$ cat src/rtl/pattern_core_if.sv
// Pin-level bundle between the TinyTapeout shell and pattern_core:
// synchronised-later control inputs in, registered pattern and step strobe out.
interface pattern_core_if;
  logic [1:0] MODE;
  logic [2:0] SPEED;
  logic       HOLD;
  logic       O_0;
  logic       O_1;
  logic       O_2;
  logic       O_3;
  logic       TICK;

  modport master (output MODE, SPEED, HOLD, input O_0, O_1, O_2, O_3, TICK);
  modport slave  (input MODE, SPEED, HOLD, output O_0, O_1, O_2, O_3, TICK);
endinterface

$ cat src/rtl/pattern_core.sv
// LED-style 4-bit pattern generator (count, shift, bounce, gray) stepped by a
// power-of-two prescaler, with synchronised MODE/SPEED/HOLD controls.
module pattern_core #(
  parameter int DIV_W       = 8,
  parameter int SYNC_STAGES = 2
) (
  input  logic          CLK,
  input  logic          RST,
  pattern_core_if.slave bus
);

  typedef enum logic [1:0] {
    MODE_COUNT  = 2'd0,
    MODE_SHIFT  = 2'd1,
    MODE_BOUNCE = 2'd2,
    MODE_GRAY   = 2'd3
  } mode_e;

  localparam logic DIR_LEFT  = 1'b0;
  localparam logic DIR_RIGHT = 1'b1;

  logic [5:0]       sync_q [SYNC_STAGES];
  logic [5:0]       sync_d [SYNC_STAGES];
  logic [DIV_W-1:0] div_q, div_d;
  logic [DIV_W-1:0] term;
  logic [3:0]       pat_q, pat_d;
  logic [3:0]       cnt_q, cnt_d;
  logic [3:0]       cnt_inc;
  logic             dir_q, dir_d;
  logic             tick_q, tick_d;
  mode_e            mode_q, mode_d;
  mode_e            mode_s;
  logic [2:0]       speed_s;
  logic             hold_s;
  logic             step;

  // Control pins are packed {HOLD, SPEED, MODE} and moved through the chain together.
  always_comb begin
    sync_d[0] = {bus.HOLD, bus.SPEED, bus.MODE};
    for (int i = 1; i < SYNC_STAGES; i++) begin
      sync_d[i] = sync_q[i-1];
    end
  end

  assign hold_s  = sync_q[SYNC_STAGES-1][5];
  assign speed_s = sync_q[SYNC_STAGES-1][4:2];
  assign mode_s  = mode_e'(sync_q[SYNC_STAGES-1][1:0]);

  // Using >= lets a lowered SPEED fire on the next cycle instead of wrapping DIV.
  always_comb begin
    term  = (DIV_W'(1) << speed_s) - DIV_W'(1);
    step  = 1'b0;
    div_d = div_q;
    if (!hold_s) begin
      step  = (div_q >= term);
      div_d = step ? '0 : div_q + DIV_W'(1);
    end
  end

  always_comb begin
    cnt_inc = cnt_q + 4'd1;
    pat_d   = pat_q;
    dir_d   = dir_q;
    cnt_d   = cnt_q;
    mode_d  = mode_q;
    tick_d  = step;
    if (step) begin
      if (mode_s != mode_q) begin
        mode_d = mode_s;
        case (mode_s)
          MODE_COUNT:  pat_d = 4'b0000;
          MODE_SHIFT:  pat_d = 4'b0001;
          MODE_BOUNCE: begin
            pat_d = 4'b0001;
            dir_d = DIR_LEFT;
          end
          MODE_GRAY: begin
            pat_d = 4'b0000;
            cnt_d = 4'b0000;
          end
          default: pat_d = 4'b0000;
        endcase
      end else begin
        case (mode_q)
          MODE_COUNT: pat_d = pat_q + 4'd1;
          MODE_SHIFT: pat_d = $onehot(pat_q) ? {pat_q[2:0], pat_q[3]} : 4'b0001;
          MODE_BOUNCE: begin
            if (!$onehot(pat_q)) begin
              pat_d = 4'b0001;
              dir_d = DIR_LEFT;
            end else if (dir_q == DIR_LEFT) begin
              pat_d = pat_q << 1;
              if (pat_d == 4'b1000) dir_d = DIR_RIGHT;
            end else begin
              pat_d = pat_q >> 1;
              if (pat_d == 4'b0001) dir_d = DIR_LEFT;
            end
          end
          MODE_GRAY: begin
            cnt_d = cnt_inc;
            pat_d = cnt_inc ^ (cnt_inc >> 1);
          end
          default: pat_d = 4'b0000;
        endcase
      end
    end
  end

  always_ff @(posedge CLK or posedge RST) begin
    if (RST) begin
      for (int i = 0; i < SYNC_STAGES; i++) begin
        sync_q[i] <= '0;
      end
      div_q  <= '0;
      pat_q  <= 4'b0000;
      cnt_q  <= 4'b0000;
      dir_q  <= DIR_LEFT;
      tick_q <= 1'b0;
      mode_q <= MODE_COUNT;
    end else begin
      sync_q <= sync_d;
      div_q  <= div_d;
      pat_q  <= pat_d;
      cnt_q  <= cnt_d;
      dir_q  <= dir_d;
      tick_q <= tick_d;
      mode_q <= mode_d;
    end
  end

  assign bus.O_0  = pat_q[0];
  assign bus.O_1  = pat_q[1];
  assign bus.O_2  = pat_q[2];
  assign bus.O_3  = pat_q[3];
  assign bus.TICK = tick_q;

endmodule

$ cat src/flat_wrapper.sv
// flat-port wrapper written by rule: the top's interface ports become plain ports
module pattern_core_flat 
#(
  parameter int DIV_W       = 8,
  parameter int SYNC_STAGES = 2
)
  (CLK, RST, bus_MODE, bus_SPEED, bus_HOLD, bus_O_0, bus_O_1, bus_O_2, bus_O_3, bus_TICK);
  pattern_core_if bus_i ();
  input  logic CLK;
  input  logic RST;
  input wire logic [$bits(bus_i.MODE)-1:0] bus_MODE;
  input wire logic [$bits(bus_i.SPEED)-1:0] bus_SPEED;
  input wire logic [$bits(bus_i.HOLD)-1:0] bus_HOLD;
  output wire logic [$bits(bus_i.O_0)-1:0] bus_O_0;
  output wire logic [$bits(bus_i.O_1)-1:0] bus_O_1;
  output wire logic [$bits(bus_i.O_2)-1:0] bus_O_2;
  output wire logic [$bits(bus_i.O_3)-1:0] bus_O_3;
  output wire logic [$bits(bus_i.TICK)-1:0] bus_TICK;
  assign bus_i.MODE = bus_MODE;
  assign bus_i.SPEED = bus_SPEED;
  assign bus_i.HOLD = bus_HOLD;
  assign bus_O_0 = bus_i.O_0;
  assign bus_O_1 = bus_i.O_1;
  assign bus_O_2 = bus_i.O_2;
  assign bus_O_3 = bus_i.O_3;
  assign bus_TICK = bus_i.TICK;
  pattern_core #(.DIV_W(DIV_W), .SYNC_STAGES(SYNC_STAGES)) u_core (.CLK(CLK), .RST(RST), .bus(bus_i));
endmodule
$ cat config.mk
export PLATFORM = asap7
export DESIGN_NAME = pattern_core_flat
export DESIGN_NICKNAME = d
export VERILOG_FILES = /design/src/rtl/pattern_core_if.sv /design/src/rtl/pattern_core.sv /design/src/flat_wrapper.sv
export SDC_FILE = /design/constraint.sdc
export NUM_CORES = 1
export LEC_CHECK = 0
export ABC_AREA = 1
export BUFFER_PORTS_ARGS = -buffer_cell BUFx3_ASAP7_75t_R
export CELL_PAD_IN_SITES_DETAIL_PLACEMENT = 0
export CELL_PAD_IN_SITES_GLOBAL_PLACEMENT = 1
export CORE_MARGIN = 3
export CORE_UTILIZATION = 40
export CORNER = BC
export CTS_CLUSTER_SIZE = 10
export DETAILED_ROUTE_END_ITERATION = 12
export PLACE_DENSITY = 0.71
export SYNTH_ARGS = -nofsm -noshare
export SYNTH_HDL_FRONTEND = slang
export SYNTH_SLANG_ARGS = --single-unit
$ cat constraint.sdc
# times in ps, capacitances in fF
create_clock -name CLK -period 190 [get_ports CLK]
set_clock_uncertainty 20 [all_clocks]
set_input_delay 19 -clock CLK [delete_from_list [all_inputs] [get_ports CLK]]
set_output_delay 19 -clock CLK [all_outputs]
set_load 1 [all_outputs]
=== After elaboration in Yosys (flattened, before gate mapping) ===
Cells that the tools add are included.

* $add $sub $neg: 7
* Multipliers: 0
* Div/mod/pow operators: 0
* Magnitude comparators: 1
* Eq/ne operators: 12
* Shift operators: 1
* Mux-type cells: 18
* Bitwise gates (word level): 1
* Reduce and logical (&&, ||, !) cells: 9

{| class="wikitable"
|+ Operator list
! operator !! count
|-
| 2-to-1 mux 4 bit || 7
|-
| one-hot mux 4 bit (4 select lines) || 1
|-
| adder 4 x 1 -> 4 bit (second input constant) || 2
|-
| adder 8 x 1 -> 8 bit (second input constant) || 1
|-
| equality test 2 bit (second input constant) || 4
|-
| >= comparator 8 bit || 1
|-
| 2-to-1 mux 1 bit || 8
|-
| 2-to-1 mux 8 bit || 1
|-
| one-hot mux 4 bit (2 select lines) || 1
|-
| left shift 1 x 3 -> 8 bit (first input constant) || 1
|-
| subtractor 8 x 2 -> 8 bit (second input constant) || 1
|-
| equality test 3 x 1 -> 1 bit (second input constant) || 2
|-
| AND reduction 3 bit || 2
|-
| adder 1 x 1 -> 2 bit || 2
|-
| equality test 2 x 1 -> 1 bit (second input constant) || 2
|-
| zero test 2 bit || 2
|-
| inequality test 2 bit (second input constant) || 2
|-
| nonzero test 2 bit || 2
|-
| OR reduction 2 bit || 2
|-
| XOR 4 x 3 -> 4 bit || 1
|-
| adder 3 bit || 1
|-
| equality test 3 bit (second input constant) || 1
|-
| inequality test 2 bit || 1
|-
| AND reduction 2 bit || 1
|}

* Register bits: 32
* Latch bits: 0
* Memory bits (writable): 0
* ROM bits: 0
* Input port bits: 8
* Output and inout bits: 5
* Word-level logic and storage cells: 57
* Memories kept: 0

=== Logic depth before layout (Yosys ltp) ===
Gate-level depths: netlist of the first run.

* Word-level depth: 6
* Depth in mapped cells: 11
* Mapped depth without buffers: 9

=== Least setup slack after synthesis of the first run ===
OpenSTA, ideal clock, no wires.

* Kind: register to register
* Start point: register u_core.sync_q (netlist bit u_core.speed_s[1])
* End point: register u_core.cnt_q[2]
* Arrival: 177.3 ps
* Slack: -22.2 ps
* Stages on the path, launching flop included: 11
* Path buffers: 1
* Period minus slack after synthesis: 212.2 ps
* Path through: DFFASRHQNx1 -> NAND2x2 -> INVx1 -> NOR2x1 -> NOR2x1 -> AOI21x1 -> OAI21x1 -> NAND2x2 -> BUFx6f -> OAI21x1 -> NAND2x2

* Word-level cells in the longest chain between the ends: 5

{| class="wikitable"
|+ Ends and longest elaborated chain
! what !! line !! source
|-
| from (decl) || pattern_core.sv:22 || <nowiki>logic [5:0] sync_q [SYNC_STAGES];</nowiki>
|-
| from (signal assigned) || pattern_core.sv:121 || <nowiki>sync_q <= sync_d;</nowiki>
|-
| left shift 1 x 3 -> 8 bit || pattern_core.sv:51 || <nowiki>term = (DIV_W'(1) << speed_s) - DIV_W'(1);</nowiki>
|-
| subtractor 8 x 2 -> 8 bit || pattern_core.sv:51 ||
|-
| >= comparator 8 bit || pattern_core.sv:55 || <nowiki>step = (div_q >= term);</nowiki>
|-
| 2-to-1 mux 1 bit || pattern_core.sv:54 || <nowiki>if (!hold_s) begin</nowiki>
|-
| AND reduction 3 bit (no source line) || n/a ||
|-
| to (signal assigned) || pattern_core.sv:124 || <nowiki>cnt_q <= cnt_d;</nowiki>
|-
| to (decl) || pattern_core.sv:27 || <nowiki>logic [3:0] cnt_q, cnt_d;</nowiki>
|}

Every way passes these cells.
A chain may end at the register's enable or synchronous reset.

=== Worst setup path in the final report of the first run ===
* Start point: register u_core.sync_q (netlist bit u_core.speed_s[2])
* End point: register u_core.cnt_q[1]

The elaborated chain is that of the path after synthesis.

==> flow_metrics.tcl, run 1 <==
set metrics [dict create \
    worst_slack_ps -24.7 \
    synth_top_cell_by_area "DFFASRHQNx1" \
    drt_iter0_markers 24 \
    place_area_sq_um 37.3 \
    grt_max_degree 32 \
    critPathArrivalTime_ps 222 \
    yosysSeqAreaShare_pct 38.4 \
    drt-m2-wl_um 239 \
    regArea_sq_um 11.8 \
    portBuffers 12 \
    clk_latency_ps 40 \
    critPathMaxFanout 6 \
    diodes 0 \
    finalMaxSlewViolations 0 \
    cts.sinks 31 \
    period_share_pct 113 \
    wl_per_cell_um 1.34 \
    place.gp.congestion 0.575 \
    finalSetupViolCount 19 \
    synth.area.top_cells "DFFASRHQNx1 (38%), NAND2x1 (9.4%), OAI21x1 (7.6%)" \
    hold_viol 0 \
    first_pass_iters 2 \
    drc 0 \
    synth_top_area_share_pct 38.4 \
    irDropWorstVdd_v 0.00710 \
    yosysWarnings 1 \
    via_per_inst 5.32 \
    wl_m4_um 39 \
    max_cap_violations 0 \
    htreeDepth 2 \
    route.m3.wl_um 242 \
    hold_path.class "in -> async" \
    grt_pass1_wl_um 929 \
    ys_types 28 \
    via_count 2126 \
    fmax_ghz 4.66 \
    worst_slew_pin_slew_ps 73.2 \
    grtUsageTotal_pct 3.26 \
    ys.flop_type "DFFASRHQNx1" \
    pwr_density_cell_nw_per_um2 29800 \
    synth_commonest_cells "INVx1 (44), NAND2x1 (33), DFFASRHQNx1 (31)" \
    outcome "complete, but fails checks" \
    clkTransAtPathRegs_ps 28 \
    ys_ff_latch 31 \
    startpoint_type "register" \
    relSlewSlack_pct 77.1 \
    cts.path.max_buffers 2 \
    numCtsBuffers 5 \
    crit_type "reg -> reg" \
    wl_um 536 \
    drive_above_1_share_pct 37.0 \
    fp.dieH_um 14.8 \
    synthArstFlopShare_pct 100 \
    coreArea_sq_um 72.8 \
    die-area_sq_um 218 \
    timing.final.crit_period_ps 215 \
    rows 31 \
    cts_tree "done" \
    first_global_vias 2081 \
    cts-root-buf "BUFx2" \
    netlist_instances 230 \
    synth.most_common_cell "INVx1" \
    start_util_pct 42.1 \
    fillers 392 \
    avgSynthCellArea_sq_um 0.133 \
    syn_to_final_growth_pct 32.1 \
    dpl.hpwl_um 413 \
    final_area_sq_um 40.5 \
    worst_setup_path_end_kind "register" \
    overflow 0 \
    die_x_um 14.8 \
    violations "negative setup slack" \
    rsz0062_at_grt "yes" \
    nNetsFinal 345 \
    ant_nets 0 \
    power_leakage_nw 22.8 \
    cp.required_ps 197 \
    multi_input_area_sq_um 15.7 \
    netlist_area_sq_um 30.6 \
    finish.utilization_pct 55.6 \
    io_pins 13 \
]
==> through the flow <==
stage                     setup TNS (ps)  std cells  total power, W  hold WS (ps)  worst slack (ps)
after floorplan                     -287        260        0.000858         -11.0             -19.6
after global placement              -254        360         0.00102        -0.729             -17.8
after detailed placement            -291        360         0.00102        -0.667             -20.2
after CTS                           -390        397         0.00120         0.573             -23.8
after global routing                -495        400         0.00126        0.0943             -29.8
final                               -401        400         0.00121          2.24             -24.7
==> critical path, cell delays in order, from the launching register on <==
cell and delay [ps]:
DFFASRHQNx1 46, BUFx6f 19, AOI21x1 14, NOR2x1 11
AOI211x1 18, OAI21x1 15, NAND2x2 17, BUFx6f 18
OAI21x1 11, NAND2x2 11
==> power breakdown <==
part           internal, W  switching [W]  leakage [nW]
clock network    0.0000483       0.000106         0.446
logic             0.000375       0.000365          18.9
registers         0.000260      0.0000544          3.45
total             0.000683       0.000525          22.8
==> area by class of cell <==
| type | count | share of cell area (%) |
|---|---|---|
| sequential | 31 | 29.0 |
| clock inverter | 3 | 0.720 |
| multi-input combinational | 141 | 38.9 |
| tie | 31 | 3.35 |
| tap | 62 | 4.47 |
| clock buffer | 5 | 0.901 |
| inverter | 47 | 5.26 |
| timing repair buffer | 80 | 17.4 |
==> cells by family (layout without fill, tap and decap cells) <==
family,count (synthesis),in the layout,synth area share (%)
AO/OA/AOI/OAI,43,43,15.7
buffers and inverters,57,135,10.3
XOR/XNOR,8,8,4.19
flip-flops,31,31,38.4
AND/OR/NAND/NOR,90,90,31.3
other,1,31,0.143
==> worst paths after layout <==
check,from,cells after the start,slack [ps],to
setup / recovery,u_core.speed_s[2]$_DFF_PP0_,9,-25,u_core.cnt_q[1]$_DFFE_PP0P_
hold / removal,RST,5,2,u_core.sync_d[3]$_DFF_PP0_
setup reg to reg,u_core.speed_s[2]$_DFF_PP0_,9,-25,u_core.cnt_q[1]$_DFFE_PP0P_
hold reg to reg,u_core.sync_d[0]$_DFF_PP0_,1,9,u_core.mode_s[0]$_DFF_PP0_
max in group asynchronous,RST,5,124,u_core.pat_q[1]$_DFFE_PP0P_
min in group CLK,bus_SPEED[1],5,2,u_core.sync_d[3]$_DFF_PP0_
==> what timing repair did <==
action,CTS,global route
resized for setup,4,1
setup buffers,2,2
setup endpoints to repair,19,20
hold endpoints to repair,37,1
pin swaps,3,4
hold buffers,26,1
gates cloned,1,0
==> cells in the final DEF (no fill, tap or decap), drive strengths merged <==
| cell | count |
|---|---|
| AND2 | 6 |
| AND3 | 14 |
| AND4 | 1 |
| AO21 | 9 |
| AO22 | 1 |
| AO32 | 1 |
| AOI21 | 6 |
| AOI211 | 1 |
| BUF | 85 |
| DFFASRHQN | 31 |
| INV | 50 |
| NAND2 | 39 |
| NAND3 | 8 |
| NOR2 | 21 |
| OA21 | 3 |
| OA211 | 1 |
| OAI21 | 20 |
| OAI22 | 1 |
| OR3 | 1 |
| TIEHI | 31 |
| XNOR2 | 2 |
| XOR2 | 6 |
==> sequential cells by signal, summed over array words and instances, names as in the netlist, 2 cells and up <==
name,count
u_core.sync_d,6
u_core.cnt_q,4
u_core.mode_s,2
u_core.mode_q,2
u_core.div_q,7
u_core.speed_s,3
u_core.pat_q,4
==> per-layer routing <==
metal | share of wire [%] | GRT usage (%)
M2 | 45 | 7.25
M3 | 45 | 6.06
M4 | 7.3 | 1.52
M5 | 2.6 | 1.06
M6 | 0 | 0
M7 | 0 | 0
Note: power is estimated with default switching activity, not from simulation.
==> run 2: changes to the inputs <==
--- a/config.mk
+++ b/config.mk
@@ -10,11 +10,11 @@
 export CELL_PAD_IN_SITES_DETAIL_PLACEMENT = 0
 export CELL_PAD_IN_SITES_GLOBAL_PLACEMENT = 1
 export CORE_MARGIN = 3
-export CORE_UTILIZATION = 40
+export CORE_UTILIZATION = 25
 export CORNER = BC
 export CTS_CLUSTER_SIZE = 10
 export DETAILED_ROUTE_END_ITERATION = 12
-export PLACE_DENSITY = 0.71
+export PLACE_DENSITY = 0.5
 export SYNTH_ARGS = -nofsm -noshare
 export SYNTH_HDL_FRONTEND = slang
 export SYNTH_SLANG_ARGS = --single-unit
==> flow_metrics.tcl, run 2 (synthesis results as in run 1) <==
set metrics [dict create \
    outcome "complete, but fails checks" \
    violations "negative setup slack" \
    worstHoldEndpoint "u_core.sync_d[1]$_DFF_PP0_" \
    cts.path.max_buffers 2 \
    grtUsagem3_pct 4.50 \
    hold_viol 0 \
    numCtsBuffers 5 \
    rsz0062_at_grt "yes" \
    startpoint_type "register" \
    via_count 2143 \
    grtUsageTotal_pct 2.56 \
    top_register "u_core.div_q" \
    cts_tree "done" \
    start_util_pct 25.7 \
    final_common_cell "BUFx3" \
    htreeDepth 2 \
    crit_buf_inv 3 \
    drive_above_1_share_pct 37.4 \
    crit_slowest_cell "DFFASRHQNx1" \
    largest_register_ffs 7 \
    worst_slew_pin_slew_ps 72.6 \
    cts.sinks 31 \
    cp.depth 9 \
    drc 0 \
    cp.required_ps 198 \
    holdPathStages 5 \
    syn_to_final_growth_pct 34.9 \
    diodes 0 \
    hold_path.class "in -> reg" \
    finalSetupViolCount 18 \
    worst_setup_path_end_kind "register" \
    timing.final.crit_period_ps 210 \
    via_per_inst 5.08 \
    cts-root-buf "BUFx4" \
    io_pins 13 \
    cpMostUsedCell "BUFx6f" \
    finalMaxSlewViolations 0 \
    clockPowerShare_pct 16.2 \
    power_leakage_nw 22.8 \
    dpl.hpwl_um 448 \
    rr_startpoint "u_core.speed_s[2]$_DFF_PP0_" \
    regArea_sq_um 11.8 \
    period_share_pct 110 \
    pwr_density_cell_nw_per_um2 30100 \
    p_sw_share_pct 41.2 \
    portBuffers 12 \
    switchingPower_w 0.000513 \
    clk_latency_ps 42 \
    rr_endpoint "u_core.cnt_q[0]$_DFFE_PP0P_" \
    wl_um 573 \
    min_from "bus_MODE[1]" \
    max_stage_delay_ps 43 \
    use_m2_pct 6.01 \
    r2r_setup_slack_ps -20 \
    place.gp.congestion 0.519 \
    finalSetupTns_ps -299 \
    critPathArrivalTime_ps 217 \
    grt_pass1_wl_um 965 \
    top_usage_layer "M2" \
    r2r_cells 9 \
    wl_per_cell_um 1.36 \
    layout_common_cells "BUFx3 (50), INVx1 (43), NAND2x1 (32)" \
    drt_iter0_markers 30 \
    crit_type "reg -> reg" \
    clkTransAtPathRegs_ps 16 \
    path_cells "BUFx6f, NOR2x2, NAND2x1, AOI211x1, BUFx3, AOI21x1, BUFx6f, NAND3x1, NAND2x2" \
    critPathTopFamily "buffers and inverters" \
    relSlewSlack_pct 77.3 \
    coreArea_sq_um 119 \
    worst_slack_ps -19.6 \
    rows 40 \
    nNetsFinal 349 \
    holdWs_ps 2.04 \
    irDropWorstVdd_v 0.00815 \
    critPathMaxFanout 6 \
    first_pass_iters 3 \
    grt_max_degree 32 \
    die_x_um 17.1 \
    fillers 583 \
    fp.dieH_um 17.1 \
    fmax_ghz 4.77 \
    multi_input_area_sq_um 15.7 \
    grt_use_m4_pct 1.04 \
    overflow 0 \
    intPower_w 0.000733 \
    ant_nets 0 \
    max_cap_violations 0 \
    die-area_sq_um 291 \
    first_global_vias 2072 \
    power_frac_comb_pct 58.1 \
    seq_power_share_pct 25.7 \
]
run 2: worst max-delay path by stage:
| stage | endpoint | start |
|---|---|---|
| 2_1_floorplan | u_core.cnt_q[2]$_DFFE_PP0P_ | u_core.speed_s[1]$_DFF_PP0_ |
| 3_3_place_gp | u_core.cnt_q[2]$_DFFE_PP0P_ | u_core.speed_s[2]$_DFF_PP0_ |
| 3_5_place_dp | u_core.div_q[5]$_DFFE_PP0N_ | u_core.speed_s[2]$_DFF_PP0_ |
| 4_1_cts | u_core.cnt_q[2]$_DFFE_PP0P_ | u_core.speed_s[2]$_DFF_PP0_ |
| 5_1_grt | u_core.cnt_q[0]$_DFFE_PP0P_ | u_core.speed_s[2]$_DFF_PP0_ |
| 6_report | u_core.cnt_q[0]$_DFFE_PP0P_ | u_core.speed_s[2]$_DFF_PP0_ |
run 2: what timing repair did:
item	4_1_cts	5_1_grt
pin swaps	3	0
gates resized for setup	2	0
cloned	1	0
hold endpoints to repair	37	0
setup buffers	0	2
hold buffers	30	0
setup endpoints to repair	18	19
run 2: layout make-up:
type	count	share of cell area (%)
tie cells	31	3.28
well taps	80	5.64
multi-input cells	141	38.1
flip-flops and latches	31	28.4
clock inverters	1	0.212
clock buffers	7	1.98
repair buffers	84	17.3
inverters	47	5.11
run 2: power groups by stage:
| stage | Combinational [W] | Clock (W) | Sequential (W) |
|---|---|---|---|
| after global placement | 0.000708 | 0 | 0.000327 |
| final | 0.000723 | 0.000202 | 0.000320 |
| after floorplan | 0.000551 | 0 | 0.000307 |
| after global routing | 0.000761 | 0.000215 | 0.000325 |
| after CTS | 0.000727 | 0.000209 | 0.000322 |
| after detailed placement | 0.000708 | 0 | 0.000327 |
run 2: worst register-to-register path, delay by kind of cell, from the launching register on:
| family | cells | stage delay [ps] |
|---|---|---|
| flops | 1 | 43 |
| simple gates | 4 | 47 |
| buf+inv | 3 | 55 |
| compound gates | 2 | 31 |
run 2: metal layers:
metal  vias to the layer above  wire length (um)
M4                           8                39
M1                         896                 -
M7                           -                 0
M6                           0                 0
M3                          50               254
M2                        1189               260
M5                           0                18
run 2: per-stage QoR:
stage	total power, W	worst slack (ps)	std cells	util (%)	instance area [sq um]
detailed placement	0.00103	-16.8	381	31.9	37.9
CTS	0.00126	-19.3	420	34.6	41.2
finish	0.00125	-19.6	422	34.7	41.3
floorplan	0.000858	-19.6	260	-	32.0
global route	0.00130	-26.6	422	34.7	41.3
global placement	0.00104	-15.5	381	31.9	37.9
==> run 3: changes to the inputs <==
--- a/config.mk
+++ b/config.mk
@@ -7,14 +7,15 @@
 export LEC_CHECK = 0
 export ABC_AREA = 1
 export BUFFER_PORTS_ARGS = -buffer_cell BUFx3_ASAP7_75t_R
+export CAP_MARGIN = 40
 export CELL_PAD_IN_SITES_DETAIL_PLACEMENT = 0
 export CELL_PAD_IN_SITES_GLOBAL_PLACEMENT = 1
 export CORE_MARGIN = 3
-export CORE_UTILIZATION = 25
+export CORE_UTILIZATION = 44
 export CORNER = BC
 export CTS_CLUSTER_SIZE = 10
 export DETAILED_ROUTE_END_ITERATION = 12
-export PLACE_DENSITY = 0.5
+export PLACE_DENSITY = 0.77
 export SYNTH_ARGS = -nofsm -noshare
 export SYNTH_HDL_FRONTEND = slang
 export SYNTH_SLANG_ARGS = --single-unit
==> flow_metrics.tcl, run 3 (synthesis results as in run 1) <==
set metrics [dict create \
    outcome "complete, but fails checks" \
    violations "negative setup slack" \
    period_share_pct 111 \
    place.gp.congestion 0.558 \
    fmax_ghz 4.74 \
    place_area_sq_um 37.5 \
    first_global_vias 2045 \
    finalMaxSlewViolations 0 \
    p_sw_share_pct 41.0 \
    irDropWorstVdd_v 0.00558 \
    critPathMaxFanout 6 \
    seq_power_share_pct 25.1 \
    io_pins 13 \
    drc 0 \
    finalSetupViolCount 19 \
    startpoint_type "register" \
    overflow 0 \
    relSlewSlack_pct 78.2 \
    layout_common_cells "BUFx3 (49), INVx1 (41), BUFx2 (33)" \
    cp.required_ps 194 \
    pwr_density_cell_nw_per_um2 30900 \
    path_cells "BUFx6f, AOI21x1, NOR2x1, AOI211x1, OAI21x1, NAND2x2, BUFx6f, OAI21x1, NAND2x2" \
    fp.dieH_um 14.3 \
    worst_slack_ps -21.2 \
    start_util_pct 45.5 \
    htreeDepth 2 \
    ant_nets 0 \
    portBuffers 12 \
    dp.cells 361 \
    wl_um 545 \
    wl_per_cell_um 1.36 \
    worst_setup_path_end_kind "register" \
    clockPowerShare_pct 13.6 \
    via_per_inst 5.29 \
    final_area_sq_um 40.7 \
    die_x_um 14.3 \
    via_count 2115 \
    critPathTopFamily "compound AO/OA/AOI/OAI gates" \
    syn_to_final_growth_pct 33.0 \
    max_stage_delay_ps 45 \
    cts_tree "done" \
    rows 30 \
    final_common_cell "BUFx3" \
    cts-root-buf "BUFx2" \
    crit_type "reg -> reg" \
    largest_register_ffs 7 \
    coreArea_sq_um 67.4 \
    switchingPower_w 0.000516 \
    numCtsBuffers 5 \
    power_frac_comb_pct 61.4 \
    hold_viol 0 \
    drt_iter0_markers 29 \
    grt_pass1_wl_um 947 \
    rsz0062_at_grt "yes" \
    clkTransAtPathRegs_ps 22 \
    intPower_w 0.000743 \
    diodes 0 \
    grtUsageTotal_pct 3.46 \
    dpl.hpwl_um 409 \
    fillers 374 \
    critPathArrivalTime_ps 216 \
    grt_max_degree 32 \
    crit_slowest_cell "DFFASRHQNx1" \
    drive_above_1_share_pct 37.9 \
    max_cap_violations 0 \
    cts.sinks 31 \
    top_register "u_core.div_q" \
    first_pass_iters 2 \
    die-area_sq_um 206 \
    finish.utilization_pct 60.5 \
    clk_latency_ps 37 \
    fin_cells 400 \
    timing.final.crit_period_ps 211 \
    cts.path.max_buffers 2 \
    nNetsFinal 347 \
    crit_buf_inv 2 \
    power_leakage_nw 23.0 \
    worst_slew_pin_slew_ps 69.9 \
    hold_path.class "in -> reg" \
]
## run 3: changes by cell type in the layout (fill, tap and decap cells not counted)
cell and delta:
BUFx4 -5, BUFx6f +3, BUFx2 +2, INVx1 -2, INVx2 +2, BUFx3 -1
INVx4 -1, NAND2x1 -1, NAND2x2 +1
## run 3: stage by stage
step	setup TNS (ps)	power, W	setup WS (ps)	hold WS [ps]
floorplan	-287	0.000858	-19.6	-11.0
CTS	-321	0.00125	-21.2	3.35
global route	-461	0.00131	-28.6	2.94
detailed placement	-318	0.00106	-21.1	-0.678
finish	-327	0.00126	-21.2	4.96
global placement	-278	0.00106	-18.9	-0.733
## run 3: final timing paths
kind,start,to,slack (ps),depth (start not counted)
min reg2reg,u_core.sync_d[4]$_DFF_PP0_,u_core.speed_s[2]$_DFF_PP0_,9,1
max,u_core.speed_s[2]$_DFF_PP0_,u_core.cnt_q[2]$_DFFE_PP0P_,-21,9
min in group asynchronous,RST,u_core.sync_d[5]$_DFF_PP0_,8,5
min,bus_SPEED[0],u_core.sync_d[2]$_DFF_PP0_,5,5
max in group asynchronous,RST,u_core.div_q[6]$_DFFE_PP0N_,126,5
max reg2reg,u_core.speed_s[2]$_DFF_PP0_,u_core.cnt_q[2]$_DFFE_PP0P_,-21,9
## run 3: timing repair
item	in CTS	in global routing
setup buffers	2	2
resized for setup	4	1
endpoints found under the hold margin	37	0
setup endpoints to repair	19	20
pin swaps	4	0
hold buffers	26	0
cloned	1	0
## run 3: area by class of cell
| type | count | area, sq um | area share [%] |
|---|---|---|---|
| tap | 60 | 1.75 | 4.29 |
| sequential | 31 | 11.8 | 28.8 |
| multi-input combinational | 141 | 15.8 | 38.8 |
| inverter | 47 | 2.14 | 5.26 |
| timing repair buffer | 82 | 7.20 | 17.7 |
| clock buffer | 8 | 0.744 | 1.83 |
| tie | 31 | 1.36 | 3.33 |
## run 3: power groups by stage
| stage | Clock [W] | Sequential, W | Combinational [W] |
|---|---|---|---|
| 2_1_floorplan | 0 | 0.000307 | 0.000551 |
| 3_3_place_gp | 0 | 0.000321 | 0.000738 |
| 3_5_place_dp | 0 | 0.000322 | 0.000740 |
| 4_1_cts | 0.000172 | 0.000316 | 0.000764 |
| 5_1_grt | 0.000179 | 0.000319 | 0.000812 |
| 6_report | 0.000171 | 0.000316 | 0.000772 |
## run 3: per-layer routing
metal  wire length, um  GRT usage, %  share of wire, %
M3                 251          6.20                46
M6                   0             0                 0
M7                   0             0                 0
M2                 225          7.91                41
M5                  21          1.21               3.9
M4                  47          1.58               8.6
## run 3: worst register-to-register path: stages, from the launching register on
cell and delay, ps:
DFFASRHQNx1 45, BUFx6f 19, AOI21x1 15, NOR2x1 11, AOI211x1 18, OAI21x1 15, NAND2x2 15, BUFx6f 17
OAI21x1 12, NAND2x2 11
